### src/rtl/pairing_io_ctrl.sv
// Host-side bridge to the pairing core's bit-serial register port: sequences WRITE/READ
// transfers over sel/addr/update/ready/i/w and runs the core between hold release and done.
module pairing_io_ctrl #(
    parameter int unsigned WIDTH = 198,
    parameter int unsigned AW    = 6,
    parameter int unsigned CW    = 8
) (
    input  logic             clk,
    input  logic             reset,
    input  logic             cmd_valid,
    output logic             cmd_ready,
    input  logic [1:0]       cmd_op,
    input  logic [AW-1:0]    cmd_addr,
    input  logic [WIDTH-1:0] cmd_data,
    output logic             rsp_valid,
    output logic             rsp_err,
    output logic [WIDTH-1:0] rsp_data,
    output logic             pr_hold,
    output logic             pr_sel,
    output logic [AW-1:0]    pr_addr,
    output logic             pr_update,
    output logic             pr_ready,
    output logic             pr_i,
    output logic             pr_w,
    input  logic             pr_o,
    input  logic             pr_done
);

    typedef enum logic [2:0] {
        IDLE, W_UPD, W_SHIFT, W_COMMIT, R_ADDR, R_UPD, R_SHIFT, RUN
    } state_t;

    typedef enum logic [1:0] {
        OP_WRITE = 2'b00,
        OP_READ  = 2'b01,
        OP_START = 2'b10,
        OP_RSVD  = 2'b11
    } op_t;

    localparam logic [CW-1:0] LAST = CW'(WIDTH - 1);

    state_t           state;
    logic [WIDTH-1:0] shreg;
    logic [CW-1:0]    cnt;
    logic             done_q;

    always_ff @(posedge clk or negedge reset) begin
        if (!reset) begin
            state     <= IDLE;
            shreg     <= '0;
            cnt       <= '0;
            done_q    <= 1'b0;
            cmd_ready <= 1'b1;
            rsp_valid <= 1'b0;
            rsp_err   <= 1'b0;
            rsp_data  <= '0;
            pr_hold   <= 1'b1;
            pr_sel    <= 1'b0;
            pr_addr   <= '0;
            pr_update <= 1'b0;
            pr_ready  <= 1'b0;
            pr_i      <= 1'b0;
            pr_w      <= 1'b0;
        end else begin
            rsp_valid <= 1'b0;
            rsp_err   <= 1'b0;
            // done is sampled every cycle so a level already high at START is not an edge
            done_q    <= pr_done;
            case (state)
                IDLE: begin
                    if (cmd_valid && cmd_ready) begin
                        case (op_t'(cmd_op))
                            OP_WRITE: begin
                                state     <= W_UPD;
                                cmd_ready <= 1'b0;
                                pr_sel    <= 1'b1;
                                pr_addr   <= cmd_addr;
                                pr_update <= 1'b1;
                                shreg     <= cmd_data;
                            end
                            OP_READ: begin
                                state     <= R_ADDR;
                                cmd_ready <= 1'b0;
                                pr_sel    <= 1'b1;
                                pr_addr   <= cmd_addr;
                            end
                            OP_START: begin
                                state     <= RUN;
                                cmd_ready <= 1'b0;
                                pr_hold   <= 1'b0;
                                pr_sel    <= 1'b0;
                            end
                            default: begin
                                rsp_valid <= 1'b1;
                                rsp_err   <= 1'b1;
                            end
                        endcase
                    end
                end
                W_UPD: begin
                    pr_update <= 1'b0;
                    pr_ready  <= 1'b1;
                    pr_i      <= shreg[0];
                    shreg     <= {1'b0, shreg[WIDTH-1:1]};
                    cnt       <= '0;
                    state     <= W_SHIFT;
                end
                W_SHIFT: begin
                    // cnt tracks the bit currently on pr_i
                    if (cnt == LAST) begin
                        pr_ready <= 1'b0;
                        pr_i     <= 1'b0;
                        pr_w     <= 1'b1;
                        state    <= W_COMMIT;
                    end else begin
                        cnt   <= cnt + CW'(1);
                        pr_i  <= shreg[0];
                        shreg <= {1'b0, shreg[WIDTH-1:1]};
                    end
                end
                W_COMMIT: begin
                    pr_w      <= 1'b0;
                    rsp_valid <= 1'b1;
                    cmd_ready <= 1'b1;
                    state     <= IDLE;
                end
                R_ADDR: begin
                    pr_update <= 1'b1;
                    state     <= R_UPD;
                end
                R_UPD: begin
                    pr_update <= 1'b0;
                    pr_ready  <= 1'b1;
                    cnt       <= '0;
                    state     <= R_SHIFT;
                end
                R_SHIFT: begin
                    shreg <= {pr_o, shreg[WIDTH-1:1]};
                    if (cnt == LAST) begin
                        pr_ready  <= 1'b0;
                        rsp_data  <= {pr_o, shreg[WIDTH-1:1]};
                        rsp_valid <= 1'b1;
                        cmd_ready <= 1'b1;
                        state     <= IDLE;
                    end else begin
                        cnt <= cnt + CW'(1);
                    end
                end
                RUN: begin
                    if (pr_done && !done_q) begin
                        pr_hold   <= 1'b1;
                        rsp_valid <= 1'b1;
                        cmd_ready <= 1'b1;
                        state     <= IDLE;
                    end
                end
                default: state <= IDLE;
            endcase
        end
    end

endmodule
### config.mk
export PLATFORM = asap7
export DESIGN_NAME = pairing_io_ctrl
export DESIGN_NICKNAME = d
export VERILOG_FILES = /design/src/rtl/pairing_io_ctrl.sv
export SDC_FILE = /design/constraint.sdc
export NUM_CORES = 1
export LEC_CHECK = 0
export BUFFER_PORTS_ARGS = -buffer_cell BUFx3_ASAP7_75t_R
export CAP_MARGIN = 5
export CORE_MARGIN = 1
export CORE_UTILIZATION = 52
export CORNER = BC
export CTS_BUF_LIST = BUFx16f_ASAP7_75t_R
export DETAILED_ROUTE_END_ITERATION = 16
export HOLD_SLACK_MARGIN = 6.0
export PLACE_DENSITY = 0.85
export SETUP_SLACK_MARGIN = 2.0
export SYNTH_ARGS = -nofsm -noshare
export SYNTH_HDL_FRONTEND = slang
export SYNTH_SLANG_ARGS = --single-unit
### constraint.sdc
# times in ps, capacitances in fF
create_clock -name clk -period 216 [get_ports clk]
set_clock_uncertainty 5 [all_clocks]
set_input_delay 43.2 -clock clk [delete_from_list [all_inputs] [get_ports clk]]
set_output_delay 43.2 -clock clk [all_outputs]
set_load 2 [all_outputs]
==> results.txt, run 1 <==
----------------------------------------------------
[Clock tree]
  CTS tree ... built
  Number of clock sinks seen by CTS ... around 420
  Number of buffers created by CTS ... 22
  Root buf cell ... BUFx16f
  Maximum buffer depth of the clock tree ... 3
  Clock latency reported for the late side of the worst-skew pair ... just over 60 ps
  Clock slew at reported path FFs ... approximately 16 ps
  # H-tree levels ... 1

[Cells and area]
  Signed area change from the synthesized netlist to the final layout ... 32.87%
  Nets@finish ... 3,643
  Proportion of layout cells with a drive suffix above 1 ... between 40 and 50%
  Sequential Area ... approximately 160 um^2
  Number of fillers in the final layout ... 2,453
  Multi-input gate area in the final layout ... approximately 130 um^2
  Antenna diodes ... 0

[Logic synthesis]
  Top-count cell post-synth ... DFFASRHQNx1
  #FFs+latches synth ... 423
  Number of library cell types mapped by synthesis ... 32
  Share of flip-flops with an asynchronous set or reset ... 100.0%
  Cell count after synthesis ... 2,311
  Register area share after synthesis ... about half
  Avg Synthesized Cell Area ... 0.1384 um^2
  Syn. warnings ... 1
  Most frequent cells after synthesis ... 423 x DFFASRHQNx1, 422 x INVx1, 406 x OA21x2, 402 x AO21x1, 216 x NAND2x1
  Cell taking the most area after synthesis ... DFFASRHQNx1
  Netlist area before placement ... between 300 and 400 um^2
  Commonest register cell after synthesis ... DFFASRHQNx1
  Top cell type's share of synthesized area ... around 50%
  Largest cells by area after synthesis ... DFFASRHQNx1 50%, OA21x2 13%, AO21x1 11%

[Timing]
  Max-slew headroom at the worst pin ... between 60% and 70%
  Setup Viol. Count Final ... 404
  Number of hold violations in the final report ... 0
  RSZ-0062 raised after global routing ... true
  Post-Route Hold Slack ... roughly 13 ps
  Max Slew Vio Count ... 0
  Minimum clock period after layout ... 242.7 ps
  Final worst-path setup slack ... -26.70 ps
  Final clock period utilization by the worst path ... 112.4%
  Measured slew at the worst slew-check pin ... ~110 ps
  Maximum clock frequency ... roughly 4.1 GHz

[GRT]
  Via count of the first global-routing pass ... 24,380
  Wire length of the first global-routing pass ... ~13 mm
  Global route overflow ... 0
  Pin count of the biggest net entering global routing ... between 60 and 70
  Global-route usage over all layers ... between 10% and 20%

[Die]
  Site Rows ... 91
  Initial cell density of the core ... between 50% and 60%
  Area of the die ... 718.2 um^2
  Die Span X ... about 27 um
  Area inside the core boundary ... roughly 610 um^2
  Count of boundary I/O pins ... approximately 420
  DIE HEIGHT ... ~27 um

[Critical path]
  Crit Path Class ... flip-flop to flip-flop
  Crit path max fanout ... 17
  Cell with the largest stage delay on the worst path ... DFFASRHQNx1
  CP Data Arrival Time ... roughly 280 ps
  Critical path required time ... around 250 ps
  CP top delay family ... simple AND/OR/NAND/NOR gates
  Critical path capture point type ... flip-flop
  Buffers plus inverters on the worst setup path ... 2
  Worst stage delay on the critical path ... around 45 ps
  Sequence of cells on the critical path ... OR4x1 > OR3x1 > OR3x4 > NAND2x2 > BUFx6f > BUFx12f > OA21x2
  Crit path launch type ... flip-flop

[Place]
  Final weighted congestion of routability-driven global placement ... roughly 0.6
  Count of input and output buffers ... between 400 and 500
  HPWL after detailed placement ... about 5.8 mm

[Detailed routing]
  Final wirelength ... 8.492 mm
  Wl on M2 ... about 2.5 mm
  WL M4 ... approximately 1.2 mm
  Number of DRC markers after the initial detailed-route iteration ... around 630
  # DRC ... 0
  Post-route antenna net violation count ... 0
  Wirelength per Cell ... around 2.3 um
  Detailed-route vias per instance ... 7.216
  Routed M3 length ... 4.382 mm
  Number of iterations in the first detailed-routing pass ... 5
  Vias after detailed routing ... 26,190

[Status]
  Outcome ... finished, violations left
  Violations in the final reports ... setup timing

[Power and ir drop]
  Pwr Density ... approximately 10000 nW/um^2
  Highest ir drop seen on vdd ... 8113 uV
  Overall power ... around 4.2 mW
  Leakage ... around 270 nW

[Job]
  Number of maximum-capacitance constraint violations ... 0

[Hold path]
  Worst min-delay path class ... input pin to flip-flop

----------------------------------------------------
power by group:
| group | leakage (nW) | internal, mW | switching [mW] |
|---|---|---|---|
| Sequential | 43.4 | 1.72 | 0.0154 |
| Clock | 8.26 | 1.01 | 1.06 |
| Combinational | 223 | 0.216 | 0.228 |
state kept, by name (all words and copies together) (netlist names), 3 cells and up:
| register | flops |
|---|---|
| shreg | 198 |
| cnt | 8 |
| state | 3 |
| rsp_data | 198 |
| pr_addr | 6 |
routing by layer:
layer | track usage (%) | share of wire, % | vias up
M7 | 0 | 0 | -
M5 | 3.887 | 4.6 | 4
M3 | 29.86 | 52 | 2618
M6 | 0 | 0 | 2
M1 | - | - | 9234
M2 | 30.90 | 30 | 13980
M4 | 3.202 | 14 | 358
worst reg2reg max path: stages, from the launching register on:
cell and delay, ps:
DFFASRHQNx1 45, OR4x1 29, OR3x1 29, OR3x4 40, NAND2x2 13, BUFx6f 21, BUFx12f 22, OA21x2 23
layout make-up:
type | count | share of cell area, %
sequential | 423 | 37.74
multi-input combinational | 1286 | 30.66
timing repair buffer | 854 | 19.58
inverter | 422 | 4.354
tie | 423 | 4.354
clock buffer | 23 | 1.736
tap | 182 | 1.249
clock inverter | 17 | 0.3260
cells in the final DEF, fill, tap and decap left out, drive strengths merged:
cell type | Yosys | routed
OR3 | 9 | 10
AO32 | 3 | 3
OAI21 | 5 | 5
OA211 | 3 | 3
NOR2 | 6 | 6
INV | 422 | 438
NAND2 | 217 | 217
AND3 | 12 | 12
OA21 | 406 | 406
TIEHI | 1 | 423
AO31 | 1 | 1
OR4 | 3 | 3
AO21 | 402 | 402
DFFASRHQN | 423 | 423
OA22 | 1 | 1
XNOR2 | 1 | 1
OR5 | 1 | 1
AOI21 | 199 | 199
AO22 | 1 | 1
XOR2 | 2 | 2
AND5 | 1 | 1
NAND3 | 1 | 1
AOI22 | 1 | 1
CKINVDC | 0 | 1
BUF | 180 | 877
OR2 | 2 | 2
AND2 | 8 | 8
metrics by stage:
stage	util (%)	worst slack (ps)	std cells	TNS, ps	instance area, um^2
after CTS	69.73	-20.06	3627	-5759	423.7
after global placement	63.54	-19.79	3312	-4056	386.1
after global routing	69.93	-29.51	3630	-8550	424.9
after floorplan	-	-14.18	2733	-4176	341.6
after detailed placement	63.54	-21.03	3312	-4569	386.1
final	69.93	-26.70	3630	-7860	424.9
repair_timing:
item | CTS | global route
endpoints found under the hold margin | 227 | 0
hold buffers | 219 | 0
cloned | 18 | 2
endpoints found under the setup margin | 397 | 404
pin swaps | 23 | 3
resized for setup | 119 | 16
setup buffers | 38 | 1
final timing paths:
check	from	endpoint	slack (ps)	cells after the start
setup / recovery	cnt[0]	shreg[152]	-27	7
hold / removal	cmd_data[197]	shreg[197]	13	3
setup reg to reg	cnt[0]	shreg[152]	-27	7
hold reg to reg	pr_hold	pr_hold	42	2
max in group asynchronous	reset	shreg[152]	113	4
min in group asynchronous	reset	pr_hold	19	3
logic make-up after synthesis:
family / after synthesis / share of synthesized area (%)
compound gates: 1022 / 31.82
flops: 423 / 50.14
buf+inv: 602 / 10.67
other cells: 1 / 0.01368
xor+xnor: 3 / 0.1505
simple gates: 260 / 7.208
No activity file was read; power rests on OpenSTA's default activity.
==> inputs of run 2 (changes only) <==
--- a/constraint.sdc
+++ b/constraint.sdc
@@ -5,2 +5,2 @@
 set_output_delay 43.2 -clock clk [all_outputs]
-set_load 2 [all_outputs]
+set_load 5 [all_outputs]
==> results.txt, run 2 (synthesized netlist as in run 1, its figures left out) <==
----------------------------------------------------
[Cells and area]
  Most frequent cells in the layout ... 510 x BUFx3, 424 x INVx1, 423 x DFFASRHQNx1, 423 x TIEHIx1, 406 x OA21x2
  Nets@finish ... 3,670
  Registers with the most flip-flops ... rsp_data x198, shreg x198, cnt x8
  Finished Core Util ... 70.66%
  Antenna diodes ... 0
  Proportion of layout cells with a drive suffix above 1 ... roughly two fifths
  Signed area change from the synthesized netlist to the final layout ... 34.26%
  Post-route cell area ... 429.4 um^2
  Most common cell after layout, fill and taps aside ... BUFx3

[Timing]
  Maximum clock frequency ... around 3.9 GHz
  Final clock period utilization by the worst path ... 117.7%
  Setup TNS ... -9807 ps
  Max Slew Vio Count ... 0
  Number of hold violations in the final report ... 0
  RSZ-0062 raised after global routing ... true
  Measured slew at the worst slew-check pin ... roughly 140 ps
  Setup Viol. Count Final ... 402
  Final worst-path setup slack ... -38.30 ps
  Max-slew headroom at the worst pin ... a little under three fifths
  Post-Route Hold Slack ... 9.372 ps
  Minimum clock period after layout ... 254.3 ps

[Detailed routing]
  Post-route antenna net violation count ... 0
  Wirelength per Cell ... approximately 2.4 um
  Vias after detailed routing ... around 26,000
  Detailed-route vias per instance ... ~7.2
  # DRC ... 0
  Number of iterations in the first detailed-routing pass ... 4
  Number of DRC markers after the initial detailed-route iteration ... a little over 700
  Final wirelength ... 8.824 mm

[Critical path]
  CP Data Arrival Time ... 294 ps
  Crit path max fanout ... 24
  Critical path capture point type ... flip-flop
  Cell with the largest stage delay on the worst path ... DFFASRHQNx1
  Worst stage delay on the critical path ... 44 ps
  Cell mode on critical path ... BUFx12f
  Crit path launch type ... flip-flop
  Sequence of cells on the critical path ... OR4x1 > OR3x1 > OR3x4 > BUFx12f > BUFx12f > NAND2x1 > OA21x2
  Critical path required time ... around 260 ps
  Crit Path Class ... flip-flop to flip-flop

[Die]
  Area inside the core boundary ... slightly above 600 um^2
  DIE HEIGHT ... approximately 27 um
  Initial cell density of the core ... between 50% and 60%
  Site Rows ... between 90 and 100
  Area of the die ... 718.2 um^2
  Die Span X ... ~27 um
  Count of boundary I/O pins ... about 420

[GRT]
  Global-route usage over all layers ... 13.84%
  Wire length of the first global-routing pass ... around 13 mm
  Via count of the first global-routing pass ... about 24,000
  Pin count of the biggest net entering global routing ... 53
  Global route overflow ... 0

[Place]
  Area after DPL ... just under 400 um^2
  Final weighted congestion of routability-driven global placement ... 0.5921
  Count of input and output buffers ... 423
  Placement Setup Slack ... -24.57 ps
  HPWL after detailed placement ... roughly 5.8 mm

[Power and ir drop]
  Pwr Density ... between 9000 and 10,000 nW/um^2
  Highest ir drop seen on vdd ... ~7300 uV
  Leakage ... roughly 290 nW

[Clock tree]
  # H-tree levels ... 1
  CTS tree ... built
  Root buf cell ... BUFx16f
  Clock slew at reported path FFs ... 26 ps
  Number of clock sinks seen by CTS ... roughly 420
  Clock latency reported for the late side of the worst-skew pair ... between 60 and 70 ps
  Number of buffers created by CTS ... 22
  Maximum buffer depth of the clock tree ... 3

[Status]
  Violations in the final reports ... setup timing
  Outcome ... finished, violations left

[Job]
  Number of maximum-capacitance constraint violations ... 0

[Hold path]
  Worst min-delay path class ... input pin to flip-flop

----------------------------------------------------
run 2: critical path: cells and delay by family (launching register included):
kind                   cells  cell delay, ps
AND/OR/NAND/NOR            4             105
AO/OA/AOI/OAI              1              17
flip-flops                 1              44
buffers and inverters      2              45
run 2: path summary, 6_finish.rpt:
path | from | endpoint | slack [ps] | cells after the start
setup / recovery | cnt[2] | rsp_data[113] | -38 | 7
hold / removal | cmd_data[107] | shreg[107] | 9 | 4
setup reg to reg | cnt[2] | rsp_data[113] | -38 | 7
hold reg to reg | shreg[9] | rsp_data[8] | 38 | 2
max in group asynchronous | reset | shreg[133] | 113 | 5
min in group asynchronous | reset | cmd_ready | 24 | 4
run 2: where the power goes:
part	internal (mW)	switching (mW)	total [mW]
Clock	1.01	1.07	2.08
Sequential	1.72	0.0159	1.73
Combinational	0.213	0.233	0.446
run 2: final cells by class:
cell class                 instances  area, um^2
tie                              423       18.50
clock inverter                    16       1.371
multi-input combinational       1285       128.4
fill                            2468       178.3
clock buffer                      23       7.377
sequential                       423       160.4
timing repair buffer             882       89.59
tap                              182       5.307
inverter                         422       18.47
run 2: timing repair:
item	4_1_cts	5_1_grt
gates cloned	14	31
setup endpoints to repair	400	407
hold endpoints to repair	231	0
gates resized for setup	84	102
setup buffers	14	29
hold buffers	221	0
pin swaps	44	66
run 2: per-layer routing:
layer  wire [um]  up-vias  GRT usage, %
M5           375        2         3.711
M7             0        -             0
M6             2        0             0
M3          4534     2590         29.06
M4          1244      337         3.080
M2          2667    14220         32.00
M1             -     9285             -
run 2: through the flow:
| step | instances | total power, mW |
|---|---|---|
| 6_report | 3656 | 4.261 |
| 5_1_grt | 3656 | 4.362 |
| 4_1_cts | 3600 | 4.257 |
| 2_1_floorplan | 2733 | 1.916 |
| 3_5_place_dp | 3312 | 2.124 |
| 3_3_place_gp | 3312 | 2.122 |
==> inputs of run 3 (changes only) <==
Settings changed: SETUP_SLACK_MARGIN 2.0 to 30.0, SKIP_CTS_REPAIR_TIMING set to 1.
==> results.txt, run 3 (synthesized netlist as in run 1, its figures left out) <==
----------------------------------------------------
[Timing]
  Setup Viol. Count Final ... ~400
  Max Slew Vio Count ... 0
  Maximum clock frequency ... approximately 4.0 GHz
  Minimum clock period after layout ... about 250 ps
  Max-slew headroom at the worst pin ... between 60% and 70%
  RSZ-0062 raised after global routing ... true
  Final clock period utilization by the worst path ... 115.7%
  Final worst-path setup slack ... -33.95 ps
  Measured slew at the worst slew-check pin ... between 100 and 150 ps
  Number of hold violations in the final report ... 0
  Setup TNS ... -9317 ps
  Post-Route Hold Slack ... about 6.0 ps

[Cells and area]
  Antenna diodes ... 0
  Number of fillers in the final layout ... 2,409
  Non-filler cells in the finished layout ... 3,634
  Multi-input gate area in the final layout ... between 100 and 150 um^2
  Registers with the most flip-flops ... rsp_data x198, shreg x198, cnt x8
  Signed area change from the synthesized netlist to the final layout ... 34.85%
  Nets@finish ... around 3,600
  Proportion of layout cells with a drive suffix above 1 ... approximately two fifths
  Sequential Area ... ~160 um^2
  Most common cell after layout, fill and taps aside ... BUFx3
  Most frequent cells in the layout ... 488 x BUFx3, 424 x INVx1, 423 x DFFASRHQNx1, 423 x TIEHIx1, 406 x OA21x2

[Power and ir drop]
  Leakage ... around 290 nW
  Switching Share ... 30.54%
  Pwr Density ... between 9000 and 10,000 nW/um^2
  Reported net switching power ... about 1.3 mW
  Pint ... between 2 and 3 mW
  Highest ir drop seen on vdd ... about 6500 uV
  Power share of the clock group ... between 40% and 50%
  Power share of the sequential group ... 41.2%
  Part of the power in combinational logic ... approximately a tenth
  Overall power ... roughly 4.2 mW

[Hold path]
  Worst min-delay path class ... input pin to flip-flop

[Clock tree]
  Number of buffers created by CTS ... 22
  Number of clock sinks seen by CTS ... between 400 and 500
  Clock latency reported for the late side of the worst-skew pair ... roughly 63 ps
  CTS tree ... built
  # H-tree levels ... 1
  Maximum buffer depth of the clock tree ... 3
  Clock slew at reported path FFs ... around 20 ps
  Root buf cell ... BUFx16f

[GRT]
  Wire length of the first global-routing pass ... 12.06 mm
  Pin count of the biggest net entering global routing ... 63
  Global-route usage over all layers ... 12.67%
  Global route overflow ... 0
  Via count of the first global-routing pass ... between 20,000 and 25,000

[Critical path]
  Worst stage delay on the critical path ... roughly 44 ps
  Sequence of cells on the critical path ... OR4x1 > OR3x1 > OR3x4 > BUFx12f > BUFx12f > BUFx12f > NAND2x2 > OA21x2
  Crit path launch type ... flip-flop
  Crit Path Class ... flip-flop to flip-flop
  Buffers plus inverters on the worst setup path ... 3
  Cell with the largest stage delay on the worst path ... DFFASRHQNx1
  Critical path required time ... 254 ps
  Critical path capture point type ... flip-flop
  Crit path max fanout ... 6
  Cell mode on critical path ... BUFx12f
  CP Data Arrival Time ... 288 ps
  CP top delay family ... simple AND/OR/NAND/NOR gates

[Detailed routing]
  Wirelength per Cell ... ~2.4 um
  Final wirelength ... slightly below 9 mm
  Vias after detailed routing ... 26,510
  Wl on M2 ... ~2.6 mm
  Post-route antenna net violation count ... 0
  Detailed-route vias per instance ... 7.294
  Number of iterations in the first detailed-routing pass ... 4
  # DRC ... 0
  Topmost layer with routed signal wires ... M7
  Routed M3 length ... 4.599 mm
  Number of DRC markers after the initial detailed-route iteration ... ~670
  WL M4 ... 1.259 mm

[Place]
  Final weighted congestion of routability-driven global placement ... 0.6061
  Placement Setup Slack ... -25.28 ps
  Number of instances in the placed design ... 3,304
  Count of input and output buffers ... roughly 420
  HPWL after detailed placement ... 5.798 mm

[Die]
  Area of the die ... a little over 700 um^2
  Count of boundary I/O pins ... 424
  Area inside the core boundary ... about 600 um^2
  Initial cell density of the core ... 52.63%
  Site Rows ... between 90 and 100
  DIE HEIGHT ... between 20 and 30 um
  Die Span X ... roughly 27 um

[Job]
  Number of maximum-capacitance constraint violations ... 0

[Status]
  Violations in the final reports ... setup timing
  Outcome ... finished, violations left

----------------------------------------------------
==> run 3: power groups by stage <==
stage	registers, mW	clock network, mW	logic, mW
after floorplan	1.78	0	0.138
after global placement	1.78	0	0.344
after detailed placement	1.78	0	0.345
after CTS	1.74	2.03	0.346
after global routing	1.73	2.11	0.464
final	1.73	2.03	0.445
==> run 3: area by class of cell <==
| cell class | instances | share of cell area [%] |
|---|---|---|
| clock buffers | 23 | 1.711 |
| clock inverters | 15 | 0.1995 |
| inverters | 422 | 4.290 |
| multi-input cells | 1285 | 30.73 |
| flip-flops and latches | 423 | 37.18 |
| well taps | 182 | 1.231 |
| tie cells | 423 | 4.290 |
| repair buffers | 861 | 20.36 |
==> run 3: worst register-to-register path: stages (launching register included) <==
cell and delay, ps:
DFFASRHQNx1 44, OR4x1 29, OR3x1 24, OR3x4 41, BUFx12f 20, BUFx12f 24
BUFx12f 20, NAND2x2 9, OA21x2 17
==> run 3: worst paths after layout <==
kind | end | depth (start not counted) | slack, ps | startpoint
max | rsp_data[39] | 8 | -34 | cnt[0]
min | shreg[171] | 3 | 6 | cmd_data[171]
max reg2reg | rsp_data[39] | 8 | -34 | cnt[0]
min reg2reg | rsp_data[45] | 2 | 43 | shreg[46]
max in group asynchronous | rsp_data[113] | 4 | 119 | reset
min in group asynchronous | pr_ready | 3 | 11 | reset
==> run 3: through the flow <==
stage	utilization, %	area (um^2)
final	70.97	431.2
after global routing	70.97	431.2
after CTS	64.78	393.7
after detailed placement	63.43	385.4
after global placement	63.43	385.4
after floorplan	-	341.6
==> run 3: metal layers <==
metal | vias up | track usage [%]
M1 | 9242 | -
M2 | 14280 | 29.32
M5 | 2 | 3.170
M6 | 2 | 0
M3 | 2617 | 26.88
M7 | - | 0.06167
M4 | 365 | 2.612
